==> config.mk <==
export PLATFORM = asap7
export DESIGN_NAME = rf68000_ring_gateway
export DESIGN_NICKNAME = d
export VERILOG_FILES = /design/src/rtl/rf68000_ring_gateway.sv
export SDC_FILE = /design/constraint.sdc
export NUM_CORES = 1
export LEC_CHECK = 0
export BUFFER_PORTS_ARGS = -buffer_cell BUFx2_ASAP7_75t_R
export CAP_MARGIN = 40
export CORE_MARGIN = 1
export CORE_UTILIZATION = 55
export CORNER = BC
export CTS_CLUSTER_SIZE = 16
export DETAILED_ROUTE_END_ITERATION = 8
export PLACE_DENSITY = 0.78
export SLEW_MARGIN = 20
export SYNTH_ARGS = -nofsm -noshare
export SYNTH_HDL_FRONTEND = slang
export SYNTH_SLANG_ARGS = --single-unit
export TNS_END_PERCENT = 50
==> constraint.sdc <==
# times in ps, capacitances in fF
create_clock -name clk_i -period 710 [get_ports clk_i]
set_input_delay 71 -clock clk_i [delete_from_list [all_inputs] [get_ports clk_i]]
set_output_delay 71 -clock clk_i [all_outputs]
set_load 2 [all_outputs]
==> src/rtl/rf68000_ring_gateway.sv <==
// Ring-to-bus gateway: queues requests addressed to this node, runs them
// on the master bus and returns responses on the response ring.
package rf68000_ring_pkg;
    typedef enum logic [3:0] {
        PT_NONE, PT_READ, PT_AREAD, PT_WRITE,
        PT_ACK, PT_AACK, PT_ERR, PT_VPA, PT_RETRY
    } ptyp_t;

    typedef struct packed {
        logic [5:0]  sid;
        logic [5:0]  did;
        logic [5:0]  age;
        logic        ack;
        ptyp_t       typ;
        logic [3:0]  sel;
        logic [7:0]  asid;
        logic        mmus;
        logic        ios;
        logic        iops;
        logic [31:0] adr;
        logic [31:0] dat;
    } packet_t;
endpackage

module rf68000_ring_gateway
    import rf68000_ring_pkg::*;
#(
    parameter int NODE_ID   = 62,
    parameter int AGE_LIMIT = 32,
    parameter int TO_BITS   = 8
) (
    input  logic        clk_i,
    input  logic        rst_ni,
    input  packet_t     packet_i,
    output packet_t     packet_o,
    input  packet_t     rpacket_i,
    output packet_t     rpacket_o,
    output logic        m_cyc_o,
    output logic        m_stb_o,
    output logic        m_we_o,
    output logic [3:0]  m_sel_o,
    output logic [31:0] m_adr_o,
    output logic [31:0] m_dat_o,
    output logic [7:0]  m_asid_o,
    output logic [5:0]  m_core_o,
    output logic        m_mmus_o,
    output logic        m_ios_o,
    output logic        m_iops_o,
    input  logic        m_ack_i,
    input  logic        m_err_i,
    input  logic        m_vpa_i,
    input  logic [31:0] m_dat_i,
    output logic [2:0]  fifo_cnt_o,
    output logic [15:0] retry_cnt_o
);
    localparam logic [5:0] NID = 6'(NODE_ID);

    typedef enum logic [1:0] {IDLE, BUS, RESP} state_t;

    typedef struct packed {
        logic        cyc;
        logic        stb;
        logic        we;
        logic [3:0]  sel;
        logic [31:0] adr;
        logic [31:0] dat;
        logic [7:0]  asid;
        logic [5:0]  core;
        logic        mmus;
        logic        ios;
        logic        iops;
    } bus_t;

    state_t               state_q, state_d;
    bus_t                 bus_q, bus_d;
    packet_t              pkt_q, pkt_d, rpkt_q, rpkt_d;
    packet_t              rsp_q, rsp_d, req_q, req_d;
    packet_t              fifo_q [4];
    packet_t              fifo_d [4];
    logic                 rsp_valid_q, rsp_valid_d;
    logic [1:0]           rd_q, rd_d, wr_q, wr_d;
    logic [2:0]           cnt_q, cnt_d;
    logic [15:0]          retry_q, retry_d;
    logic [TO_BITS-1:0]   to_q, to_d;
    logic [1:0]           term_q, term_d;
    logic [31:0]          rdat_q, rdat_d;

    logic pop, push, full, emit, resp_load, match, is_req;

    always_comb begin
        state_d     = state_q;
        bus_d       = bus_q;
        req_d       = req_q;
        rsp_d       = rsp_q;
        rsp_valid_d = rsp_valid_q;
        fifo_d      = fifo_q;
        rd_d        = rd_q;
        wr_d        = wr_q;
        cnt_d       = cnt_q;
        retry_d     = retry_q;
        to_d        = to_q;
        term_d      = term_q;
        rdat_d      = rdat_q;
        pkt_d       = packet_i;
        rpkt_d      = rpacket_i;
        push        = 1'b0;

        full   = (cnt_q == 3'd4);
        pop    = (state_q == IDLE) && (cnt_q != 3'd0)
                 && !rsp_valid_q && !m_ack_i;
        emit   = rsp_valid_q && (rpacket_i.sid == 6'd0)
                 && (rpacket_i.did == 6'd0);
        resp_load = (state_q == RESP) && (!rsp_valid_q || emit);
        match  = (packet_i.did == NID);
        is_req = (packet_i.typ == PT_READ) || (packet_i.typ == PT_AREAD)
                 || (packet_i.typ == PT_WRITE);

        // response ring: strays die here, pending response fills a hole
        if (rpacket_i.did == NID) begin
            rpkt_d.sid = 6'd0;
            rpkt_d.did = 6'd0;
        end
        if (emit) begin
            rpkt_d      = rsp_q;
            rsp_valid_d = 1'b0;
        end

        unique case (state_q)
            IDLE: begin
                if (pop) begin
                    req_d      = fifo_q[rd_q];
                    rd_d       = rd_q + 2'd1;
                    to_d       = '0;
                    bus_d.cyc  = 1'b1;
                    bus_d.stb  = 1'b1;
                    bus_d.we   = (fifo_q[rd_q].typ == PT_WRITE);
                    bus_d.sel  = bus_d.we ? fifo_q[rd_q].sel : 4'hF;
                    bus_d.adr  = fifo_q[rd_q].adr;
                    bus_d.dat  = fifo_q[rd_q].dat;
                    bus_d.asid = fifo_q[rd_q].asid;
                    bus_d.core = fifo_q[rd_q].sid;
                    bus_d.mmus = fifo_q[rd_q].mmus;
                    bus_d.ios  = fifo_q[rd_q].ios;
                    bus_d.iops = fifo_q[rd_q].iops;
                    state_d    = BUS;
                end
            end
            BUS: begin
                if (m_ack_i || m_err_i || m_vpa_i || (&to_q)) begin
                    bus_d   = '0;
                    state_d = RESP;
                    if (m_ack_i) begin
                        term_d = 2'd0;
                        rdat_d = m_dat_i;
                    end else if (m_err_i) begin
                        term_d = 2'd1;
                    end else if (m_vpa_i) begin
                        term_d = 2'd2;
                    end else begin
                        term_d = 2'd1;
                    end
                end else begin
                    to_d = to_q + TO_BITS'(1);
                end
            end
            RESP: begin
                if (resp_load) begin
                    rsp_d      = '0;
                    rsp_d.sid  = NID;
                    rsp_d.did  = req_q.sid;
                    rsp_d.ack  = 1'b1;
                    rsp_d.adr  = req_q.adr;
                    rsp_d.asid = req_q.asid;
                    rsp_d.mmus = req_q.mmus;
                    rsp_d.ios  = req_q.ios;
                    rsp_d.iops = req_q.iops;
                    case (term_q)
                        2'd0: begin
                            rsp_d.typ = (req_q.typ == PT_AREAD) ? PT_AACK : PT_ACK;
                            rsp_d.dat = rdat_q;
                        end
                        2'd1:    rsp_d.typ = PT_ERR;
                        default: rsp_d.typ = PT_VPA;
                    endcase
                    rsp_valid_d = 1'b1;
                    state_d     = IDLE;
                end
            end
            default: state_d = IDLE;
        endcase

        // request ring
        if (match && is_req) begin
            if (!full || pop) begin
                push       = 1'b1;
                pkt_d.sid  = 6'd0;
                pkt_d.did  = 6'd0;
            end else if (int'(packet_i.age) >= AGE_LIMIT
                         && !rsp_valid_q && !resp_load) begin
                pkt_d.sid   = 6'd0;
                pkt_d.did   = 6'd0;
                rsp_d       = '0;
                rsp_d.sid   = NID;
                rsp_d.did   = packet_i.sid;
                rsp_d.ack   = 1'b1;
                rsp_d.typ   = PT_RETRY;
                rsp_d.adr   = packet_i.adr;
                rsp_d.asid  = packet_i.asid;
                rsp_valid_d = 1'b1;
                if (retry_q != 16'hFFFF) retry_d = retry_q + 16'd1;
            end else if (packet_i.age != 6'd63) begin
                pkt_d.age = packet_i.age + 6'd1;
            end
        end else if (match) begin
            pkt_d.sid = 6'd0;
            pkt_d.did = 6'd0;
        end

        if (push) begin
            fifo_d[wr_q] = packet_i;
            wr_d         = wr_q + 2'd1;
        end
        if (push && !pop)      cnt_d = cnt_q + 3'd1;
        else if (pop && !push) cnt_d = cnt_q - 3'd1;
    end

    always_ff @(posedge clk_i or negedge rst_ni) begin
        if (!rst_ni) begin
            state_q     <= IDLE;
            bus_q       <= '0;
            req_q       <= '0;
            rsp_q       <= '0;
            rsp_valid_q <= 1'b0;
            for (int i = 0; i < 4; i++) fifo_q[i] <= '0;
            rd_q        <= '0;
            wr_q        <= '0;
            cnt_q       <= '0;
            retry_q     <= '0;
            to_q        <= '0;
            term_q      <= '0;
            rdat_q      <= '0;
            pkt_q       <= '0;
            rpkt_q      <= '0;
        end else begin
            state_q     <= state_d;
            bus_q       <= bus_d;
            req_q       <= req_d;
            rsp_q       <= rsp_d;
            rsp_valid_q <= rsp_valid_d;
            fifo_q      <= fifo_d;
            rd_q        <= rd_d;
            wr_q        <= wr_d;
            cnt_q       <= cnt_d;
            retry_q     <= retry_d;
            to_q        <= to_d;
            term_q      <= term_d;
            rdat_q      <= rdat_d;
            pkt_q       <= pkt_d;
            rpkt_q      <= rpkt_d;
        end
    end

    assign packet_o    = pkt_q;
    assign rpacket_o   = rpkt_q;
    assign m_cyc_o     = bus_q.cyc;
    assign m_stb_o     = bus_q.stb;
    assign m_we_o      = bus_q.we;
    assign m_sel_o     = bus_q.sel;
    assign m_adr_o     = bus_q.adr;
    assign m_dat_o     = bus_q.dat;
    assign m_asid_o    = bus_q.asid;
    assign m_core_o    = bus_q.core;
    assign m_mmus_o    = bus_q.mmus;
    assign m_ios_o     = bus_q.ios;
    assign m_iops_o    = bus_q.iops;
    assign fifo_cnt_o  = cnt_q;
    assign retry_cnt_o = retry_q;
endmodule

* Word level (Yosys, flattened, before mapping)
Cells that the tools add are included.
** Word-level totals
- Bits in read-only memories :: 0
- Memories kept :: 0
- Register bits :: 923
- Bits in latches :: 0
- Memory bits (writable) :: 0
** Cells by class
- Multipliers :: 0
- Equal/unequal tests :: 17
- Bitwise operators :: 3
- Multiplexer cells :: 48
- Divide/modulo/power cells :: 0
- Magnitude comparators :: 4
- Add/sub/neg operators :: 7
- Reductions and logical operators :: 40
- Shifts and indexed selects :: 0
** Operators with widths (count)
- $mux W102 :: 9
- $bwmux W408 :: 1
- $bmux W102 S2 :: 1
- $demux W102 S2 :: 1
- $mux W88 :: 2
- $pmux W88 S2 :: 1
- $mux W12 :: 5
- $mux W32 :: 1
- $mux W6 :: 4
- $add A16 B1 Y16 const B :: 1
- $eq A4 B2 Y1 const B :: 4
- $mux W8 :: 2
- $ne A16 B16 Y1 const B :: 1
- $pmux W8 S2 :: 1
- $eq A6 B6 Y1 const B :: 2
- $logic_and A1 B1 Y1 :: 12
- $logic_not A6 Y1 :: 2
- $mux W2 :: 6
- $reduce_and A3 Y1 :: 4
- $mux W1 :: 9
- $add A8 B1 Y8 const B :: 1
- $ne A2 B2 Y1 const B :: 4
- $reduce_and A8 Y1 :: 1
- $logic_or A1 B1 Y1 :: 7
- 24 further kinds :: 37

* Longest topological paths before layout
Gate-level depths: netlist of the first run.
- Depth after elaboration :: 11
- Depth in mapped cells :: 10

* Worst setup path after synthesis of the first run
No wires, ideal clock.
- Path type :: input to register
- From :: in packet_i[92] (netlist bit)
- To :: reg fifo_q[407] (netlist bit)
- Setup time :: 14.6 ps
- Data required time :: 695.4 ps
- Arrival :: 245.5 ps
- Cell stages on the path :: 9
- Slack :: 449.8 ps
- Buffers on the path :: 4
- Cells stage by stage :: AND4x1 > AND3x1 > OA211x2 > BUFx6f > AND3x1 > BUFx6f > BUFx12f > BUFx3 > OA21x2
** On the way
- Longest elaborated chain between the ends :: 3
** Ends and longest elaborated chain
- start: declaration :: line 34 : input packet_t packet_i,
- $eq A6 B6 Y1 :: line 114 : match = (packet_i.did == NID);
- $logic_and A1 B1 Y1 :: line 193 : if (match && is_req) begin
- $mux W1 :: line 193
- end signal: assignment :: line 250 : fifo_q <= fifo_d;
- end: declaration :: line 78 : packet_t fifo_q [4];
No other way between the ends.
A chain may end at the register's enable or synchronous reset.

* Worst setup path in the final report of the first run
- From :: reg to_q[0]
- To :: reg bus_q, in the netlist m_adr_o[9]
** On the way
- Longest elaborated chain between the ends :: 4
** Ends and longest elaborated chain
- start: declaration :: line 84 : logic [TO_BITS-1:0] to_q, to_d;
- start signal: assignment :: line 255 : to_q <= to_d;
- $reduce_and A8 Y1 :: line 149 : if (m_ack_i || m_err_i || m_vpa_i || (&to_q)) begin
- $logic_or A1 B1 Y1 :: line 149
- $ne A2 B2 Y1 (no line)
- $reduce_and A3 Y1 (no line)
- end signal: assignment :: line 246 : bus_q <= bus_d;
- end: declaration :: line 75 : bus_t bus_q, bus_d;
No other way between the ends.

==> metrics, run 1 <==
M4 Wirelength 2.088 mm; CTS clk-pin slew, worst paths 13 ps; first-pass GRT wire length 19.36 mm; Worst-Skew Late Latency 84 ps; Post-DP HPWL 8.118 mm; Die Span Y 33.86 um; number of global-route vias before repair 34470; antenna cells 0; Max Cap Viol 0; Seq/Total Area, Yosys 0.5909; antenna-violating nets left 0; commonest cells in the netlist 870 x DFFASRHQNx1, 614 x INVx1, 531 x AO21x1, 475 x NOR2x1, 187 x NAND2x1; f_max 2473 MHz; worst hold path type primary input to flip-flop; # clock sinks 870; Tcrit/Tclk final 0.5695; startpoint class of the critical path flip-flop; Worst Path Required 782 ps; Async SR Flop Fraction 1.000; final instance area 675.9 sq um; total gr overflow 0; Rows 117; Vias/cell 7.001; drt drc 0; ranking of synthesized cells by area DFFASRHQNx1 59%, AO21x1 8.3%, NOR2x1 7.4%, INVx1 4.8%, OA211x2 3.7%; YS warnings 1; core area 1005 sq um; minimum clock period 404.3 ps; M3 WL post-DR 5.902 mm; mapped cell area 558.1 sq um; vias 38560; actual slew at the worst max-slew pin 227.7 ps; CP Max Fanout 42; Worst EP arrival 477 ps; Clock Tree Root BUFx8; Area after DPL 631.8 sq um; CP Capture Type flip-flop; Clock Skews 8.515 ps; PortBufs 551; layout cell share with drive strength beyond 1 0.2832; initial core utilization 0.5555; Tot GR Track Use 0.1303; post-CTS setup buffers 0; Synth Area per Inst 0.1552 sq um; clk buf depth 3; Syn Inst Count 3596; largest area contributor in the netlist DFFASRHQNx1; IO Pins 552; Netlist cell types 37; full die area 1146 sq um; pins over their slew limit 0; WS Path Type flip-flop to flip-flop; total power draw 3.744 mW; Peak VDD IR 3.439 mV; max_slew headroom 0.2885; Total Nets Final 5454; pin count of the biggest net entering global routing 117; Die X-Extent 33.86 um; 1st-pass router iterations 4; CTS tree built; setup TNS 0 ps; post-synthesis register bit count 870; RSZ-0062 raised after global routing no; H-tree levels 2; most frequent cell after synthesis DFFASRHQNx1; Detailed Route Iter0 Violations 1142; setup violators final 0; dominant synthesized flop cell DFFASRHQNx1; area delta synth->final 21.10%; total wire length 12.64 mm; area fraction of the dominant cell type after synthesis 0.5909; GPL Wtd Cong 0.5796; Final Hold Violating Endpoints 0; pwr/cell area 5539 nW/um^2; status finished clean; M2 WL 4.220 mm; leakage 344.8 nW; wire per inst 2.295 um; TritonCTS buffer count 60
==> final cells by class <==
cell class | count | area [sq um]
clock buffer | 61 | 18.69
clock inverter | 3 | 0.8456
fill | 4774 | 328.9
inverter | 615 | 26.93
multi-input combinational | 1883 | 180.9
sequential | 870 | 329.8
tap | 293 | 8.544
tie | 870 | 38.05
timing repair buffer | 913 | 72.13
==> placed cells by master, fill, tap and decap left out, types with 30 or more instances in the layout <==
master / instances
TIEHIx1: 870
AO21x2: 140
AO32x1: 46
BUFx2: 861
INVx1: 613
OA21x2: 100
BUFx16f: 70
OA211x2: 175
AO21x1: 531
NAND2x1: 187
NOR2x1: 475
OR3x1: 30
DFFASRHQNx1: 870
OAI22x1: 33
AND2x2: 41
==> logic make-up after synthesis <==
kind of cell / share of synthesized area
flip-flops: 0.5909
AND/OR/NAND/NOR: 0.1279
buffers and inverters: 0.08561
other: 0.00007837
AO/OA/AOI/OAI: 0.1897
XOR/XNOR: 0.005800
==> power by group <==
part | switching (mW) | leakage, nW | internal [mW]
registers | 0.0633 | 104 | 1.60
clock network | 0.647 | 19.3 | 0.761
logic | 0.366 | 222 | 0.306
==> worst max-delay path: stages, from the launching register on <==
cell and delay, ps:
DFFASRHQNx1 51, OR3x1 34, OR4x1 34, AOI211x1 62, NOR2x2 71, BUFx6f 41, AO21x1 34
==> stage by stage <==
stage	worst slack, ps	instances	util	hold WS (ps)
5_1_grt	300.9	5508	0.6727	0.2290
3_5_place_dp	302.4	5127	0.6289	38.93
4_1_cts	322.3	5501	0.6708	0.5408
2_1_floorplan	449.8	4465	-	36.90
6_report	305.7	5508	0.6727	6.204
3_3_place_gp	296.3	5116	0.6255	38.63
==> worst paths after layout <==
check | startpoint | to | slack [ps] | depth (start not counted)
min reg2reg | rdat_q[10] | rsp_q[10] | 35 | 1
max in group asynchronous | rst_ni | fifo_q[165] | 513 | 4
max | to_q[0] | m_adr_o[9] | 306 | 6
min | packet_i[56] | packet_o[56] | 6 | 2
max reg2reg | to_q[0] | m_adr_o[9] | 306 | 6
min in group asynchronous | rst_ni | rsp_q[15] | 14 | 2
==> state kept, by name, indices dropped and copies added, names as in the netlist, 16 cells and up <==
signal       cells
rsp_q          102
m_adr_o         32
fifo_q         356
retry_cnt_o     16
rpacket_o      102
rdat_q          32
packet_o       102
m_dat_o         32
req_q           53
==> metal layers <==
metal  part of all wire  vias to the layer above  GRT usage
M1                    -                    13800          -
M2                 0.33                    21110     0.3293
M3                 0.47                     3259     0.2501
M4                 0.17                      386    0.04309
M5                0.033                        6    0.02647
M6             0.000079                        2          0
M7              0.00071                        -  0.0007244
==> repair_timing <==
| item | 4_1_cts | 5_1_grt |
|---|---|---|
| endpoints found under the hold margin | 304 | 1 |
| hold buffers | 310 | 1 |
| resized for setup | 0 | 0 |
Power figures use the tool's default switching activity.
==> inputs of run 2 (changes only) <==
Clock period 710 ps to 410 ps, I/O delays scaled along.
==> metrics, run 2 (same netlist as run 1, synthesis figures left out) <==
startpoint class of the critical path flip-flop; Rows 117; WS Path Type flip-flop to flip-flop; antenna-violating nets left 0; Final Hold Slack 5.180 ps; clk buf depth 3; Clock Tree Root BUFx8; TritonCTS buffer count 60; Switch Pwr 1.960 mW; M4 Wirelength 2.582 mm; Power Internal 4.734 mW; commonest non-fill, non-tap cell in the layout BUFx2; CP Max Fanout 51; worst hold path type primary input to flip-flop; Worst-Skew Late Latency 85 ps; # resized after CTS 0; drt drc 0; first-pass GRT wire length 22.30 mm; CTS clk-pin slew, worst paths 14 ps; total gr overflow 0; layout cell share with drive strength beyond 1 0.3628; leakage 372.4 nW; Detailed Route Iter0 Violations 1133; Top reg by flops fifo_q; Tcrit/Tclk final 0.8063; initial core utilization 0.5555; post-layout util 0.7190; most frequent cells in the layout 1486 x BUFx2, 870 x DFFASRHQNx1, 870 x TIEHIx1, 613 x INVx1, 531 x AO21x1; max_slew headroom 0.1225; Tot GR Track Use 0.1509; number of hold buffers added after cts 931; antenna cells 0; GPL Wtd Cong 0.5822; pin count of the biggest net entering global routing 112; CP peak stage delay 53 ps; Clk pwr share 0.373; core area 1005 sq um; PortBufs 551; wire per inst 2.404 um; Peak VDD IR 6.162 mV; critical path, cell by cell NAND2x1 > OR2x2 > OA211x2 > AND3x4 > BUFx6f > NOR2x1 > AO21x1; CTS tree built; # clock sinks 870; M3 WL post-DR 7.273 mm; RSZ-0062 raised after global routing no; total wire length 14.81 mm; fill count 4120; H-tree levels 2; Flop pwr share 0.431; Max Used Layer M7; max reg flops 356; Vias/cell 7.061; status finished clean; IO Pins 552; Die Span Y 33.86 um; pwr/cell area 9267 nW/um^2; full die area 1146 sq um; Post-DP HPWL 8.351 mm; Die X-Extent 33.86 um; post-CTS setup buffers 0; Clock Skews 10.36 ps; Max Cap Viol 0; area delta synth->final 29.44%; 1st-pass router iterations 4; Final Hold Violating Endpoints 0; f_max 3025 MHz; CP Capture Type flip-flop; actual slew at the worst max-slew pin 280.8 ps; total power draw 6.695 mW; Worst Path Required 474 ps; setup TNS 0 ps; minimum clock period 330.6 ps; M2 WL 4.381 mm; Worst EP arrival 395 ps; Total Nets Final 6105; non-filler cells, final 6159; CP max-delay cell DFFASRHQNx1; Switching Fraction 0.2928; number of global-route vias before repair 39150; vias 43490; Placed Instances 5156; combinational power share 0.196; pins over their slew limit 0; setup violators final 0
==> run 2: changes by cell type in the layout (fill, tap and decap cells not counted) <==
cell          before   now
BUFx10             2     0
BUFx16f           70    61
BUFx2            861  1486
BUFx3             17    43
BUFx6f            17    29
BUFx8              7     6
CKINVDCx20         0     1
CKINVDCx5p33       1     0
CKINVDCx6p67       0     1
INVx8              1     0
==> run 2: worst paths after layout <==
path                       slack, ps            end          start  cells after the start
max in group asynchronous        323    fifo_q[370]         rst_ni                      5
setup / recovery                  79    fifo_q[135]  fifo_cnt_o[1]                      7
setup reg to reg                  79    fifo_q[135]  fifo_cnt_o[1]                      7
min in group asynchronous          8  rpacket_o[45]         rst_ni                      4
hold / removal                     5   rpacket_o[2]   rpacket_i[2]                      5
hold reg to reg                   34      rsp_q[21]     rdat_q[21]                      1
==> run 2: power by group through the flow <==
stage / clock network, mW / registers (mW) / logic, mW
finish: 2.50 / 2.88 / 1.31
floorplan: 0 / 2.92 / 0.742
CTS: 2.49 / 2.88 / 1.27
global placement: 0 / 2.93 / 1.05
global route: 2.60 / 2.89 / 1.36
detailed placement: 0 / 2.93 / 1.06
==> run 2: critical path, delay by kind of cell, from the launching register on <==
| kind | cells | cell delay [ps] |
|---|---|---|
| DFF | 1 | 53 |
| AOI/OAI and AO/OA | 2 | 46 |
| buffers and inverters | 1 | 46 |
| and+or+nand+nor | 4 | 100 |
==> run 2: per-layer routing <==
layer	track usage	up-vias
M7	0.0005312	-
M6	0	4
M5	0.03611	8
M4	0.04562	491
M3	0.3067	4601
M2	0.3588	23290
M1	-	15100
==> run 2: per-stage QoR <==
stage / cell area (sq um) / setup slack (ps)
finish: 722.4 / 79.42
global route: 722.4 / 75.77
CTS: 721.1 / 103.9
detailed placement: 633.1 / 98.32
global placement: 632.5 / 95.37
floorplan: 596.1 / 175.8
==> run 2: cell type report <==
type                            instances  area, sq um  share of cell area
Clock inverter                          3        1.283            0.001776
Clock buffer                           61        18.84             0.02608
Timing Repair Buffer                 1564        118.1              0.1635
Tap cell                              293        8.544             0.01183
Tie cell                              870        38.05             0.05268
Sequential cell                       870        329.8              0.4565
Inverter                              615        26.93             0.03728
Multi-Input combinational cell       1883        180.9              0.2504
==> inputs of run 3 (changes only) <==
Clock period 410 ps to 320 ps, I/O delays scaled along.
==> metrics, run 3 (same netlist as run 1, synthesis figures left out) <==
CP Max Fanout 92; CTS tree built; Vias/cell 7.170; Total Nets Final 6274; wire per inst 2.521 um; Worst Path Required 387 ps; TritonCTS buffer count 60; initial core utilization 0.5555; Max Cap Viol 0; core area 1005 sq um; pin count of the biggest net entering global routing 106; failing checks negative setup slack; IO Pins 552; GRT M4 Usage 0.05417; setup violators final 10; Top reg by flops fifo_q; 1st-pass router iterations 4; startpoint class of the critical path flip-flop; clk buf depth 3; leakage 381.6 nW; vias 45380; Final Hold Slack 5.194 ps; H-tree levels 2; Detailed Route Iter0 Violations 1545; total wire length 15.96 mm; M2 GRT Util 0.3636; Post-DP HPWL 8.549 mm; FF/Latch Area 329.8 sq um; Final Hold Violating Endpoints 0; most frequent cells in the layout 1634 x BUFx2, 870 x DFFASRHQNx1, 870 x TIEHIx1, 613 x INVx1, 531 x AO21x1; post-layout util 0.7312; total power draw 8.630 mW; CTS clk-pin slew, worst paths 17 ps; worst hold path type primary input to flip-flop; Worst-Skew Late Latency 86 ps; drt drc 0; full die area 1146 sq um; PortBufs 551; Rows 117; minimum clock period 331.4 ps; status finished with violations; max reg flops 356; total gr overflow 0; post-CTS setup buffers 0; pwr/cell area 11750 nW/um^2; antenna-violating nets left 0; Tot GR Track Use 0.1576; Die X-Extent 33.86 um; Clock Skews 10.14 ps; max_slew headroom 0.05393; number of global-route vias before repair 40170; final worst slack -11.40 ps; layout cell share with drive strength beyond 1 0.3807; R2R depth 6; fill count 3925; setup TNS -60.36 ps; first-pass GRT wire length 23.15 mm; Worst EP arrival 398 ps; actual slew at the worst max-slew pin 302.7 ps; most used routing layer in global routing M2; hold depth 6; multi-input logic area 180.9 sq um; Die Span Y 33.86 um; commonest non-fill, non-tap cell in the layout BUFx2; pins over their slew limit 0; antenna cells 0; f_max 3017 MHz; Peak VDD IR 7.942 mV; area delta synth->final 31.63%; GPL Wtd Cong 0.5806; # resized after CTS 0; M3 Resource Use GR 0.3241; Clock Tree Root BUFx8; WS Path Type flip-flop to flip-flop; CP Capture Type flip-flop; # clock sinks 870; Tcrit/Tclk final 1.036
## run 3: metrics by stage
stage	std cells	area, sq um	setup slack [ps]
detailed placement	5181	635.8	47.18
CTS	6296	732.3	37.38
finish	6329	734.7	-11.40
floorplan	4465	596.1	85.82
global route	6329	734.7	-2.190
global placement	5181	635.8	49.18
## run 3: timing repair
item / CTS / global route
endpoints found under the hold margin: 770 / 33
hold buffers: 1050 / 33
setup endpoints to repair: 0 / 0
## run 3: worst paths after layout
check / from / end / slack (ps)
setup / recovery: rsp_valid_q / rpacket_o[27] / -11
setup reg to reg: rsp_valid_q / rpacket_o[27] / -11
hold reg to reg: rdat_q[29] / rsp_q[29] / 38
hold / removal: rpacket_i[32] / rpacket_o[32] / 5
max in group asynchronous: rst_ni / retry_cnt_o[11] / 207
min in group asynchronous: rst_ni / rdat_q[13] / 10
## run 3: power by group
| part | internal [mW] | switching [mW] | leakage [nW] |
|---|---|---|---|
| registers | 3.55 | 0.155 | 104 |
| logic | 0.822 | 0.908 | 259 |
| clock network | 1.70 | 1.50 | 19.5 |
## run 3: final cells by class
cell class | count | share of cell area
inverters | 615 | 0.03666
well taps | 293 | 0.01163
clock buffers | 61 | 0.02530
multi-input cells | 1883 | 0.2462
tie cells | 870 | 0.05180
repair buffers | 1733 | 0.1777
flip-flops and latches | 870 | 0.4489
clock inverters | 4 | 0.001786
## run 3: worst max-delay path, cell delays in order, from the launching register on
cell         delay [ps]
DFFASRHQNx1          55
OR4x1                31
OR4x2                41
BUFx6f               24
NOR2x1               33
AO21x1               19
BUFx2                15
## run 3: layer usage
layer  share of wire  wire (um)  vias up
M1                 -          -    15440
M2              0.28       4499    24160
M3              0.49       7888     5196
M4              0.18       2912      578
M5             0.040        638        8
M6           0.00013          2        4
M7           0.00094         15        -
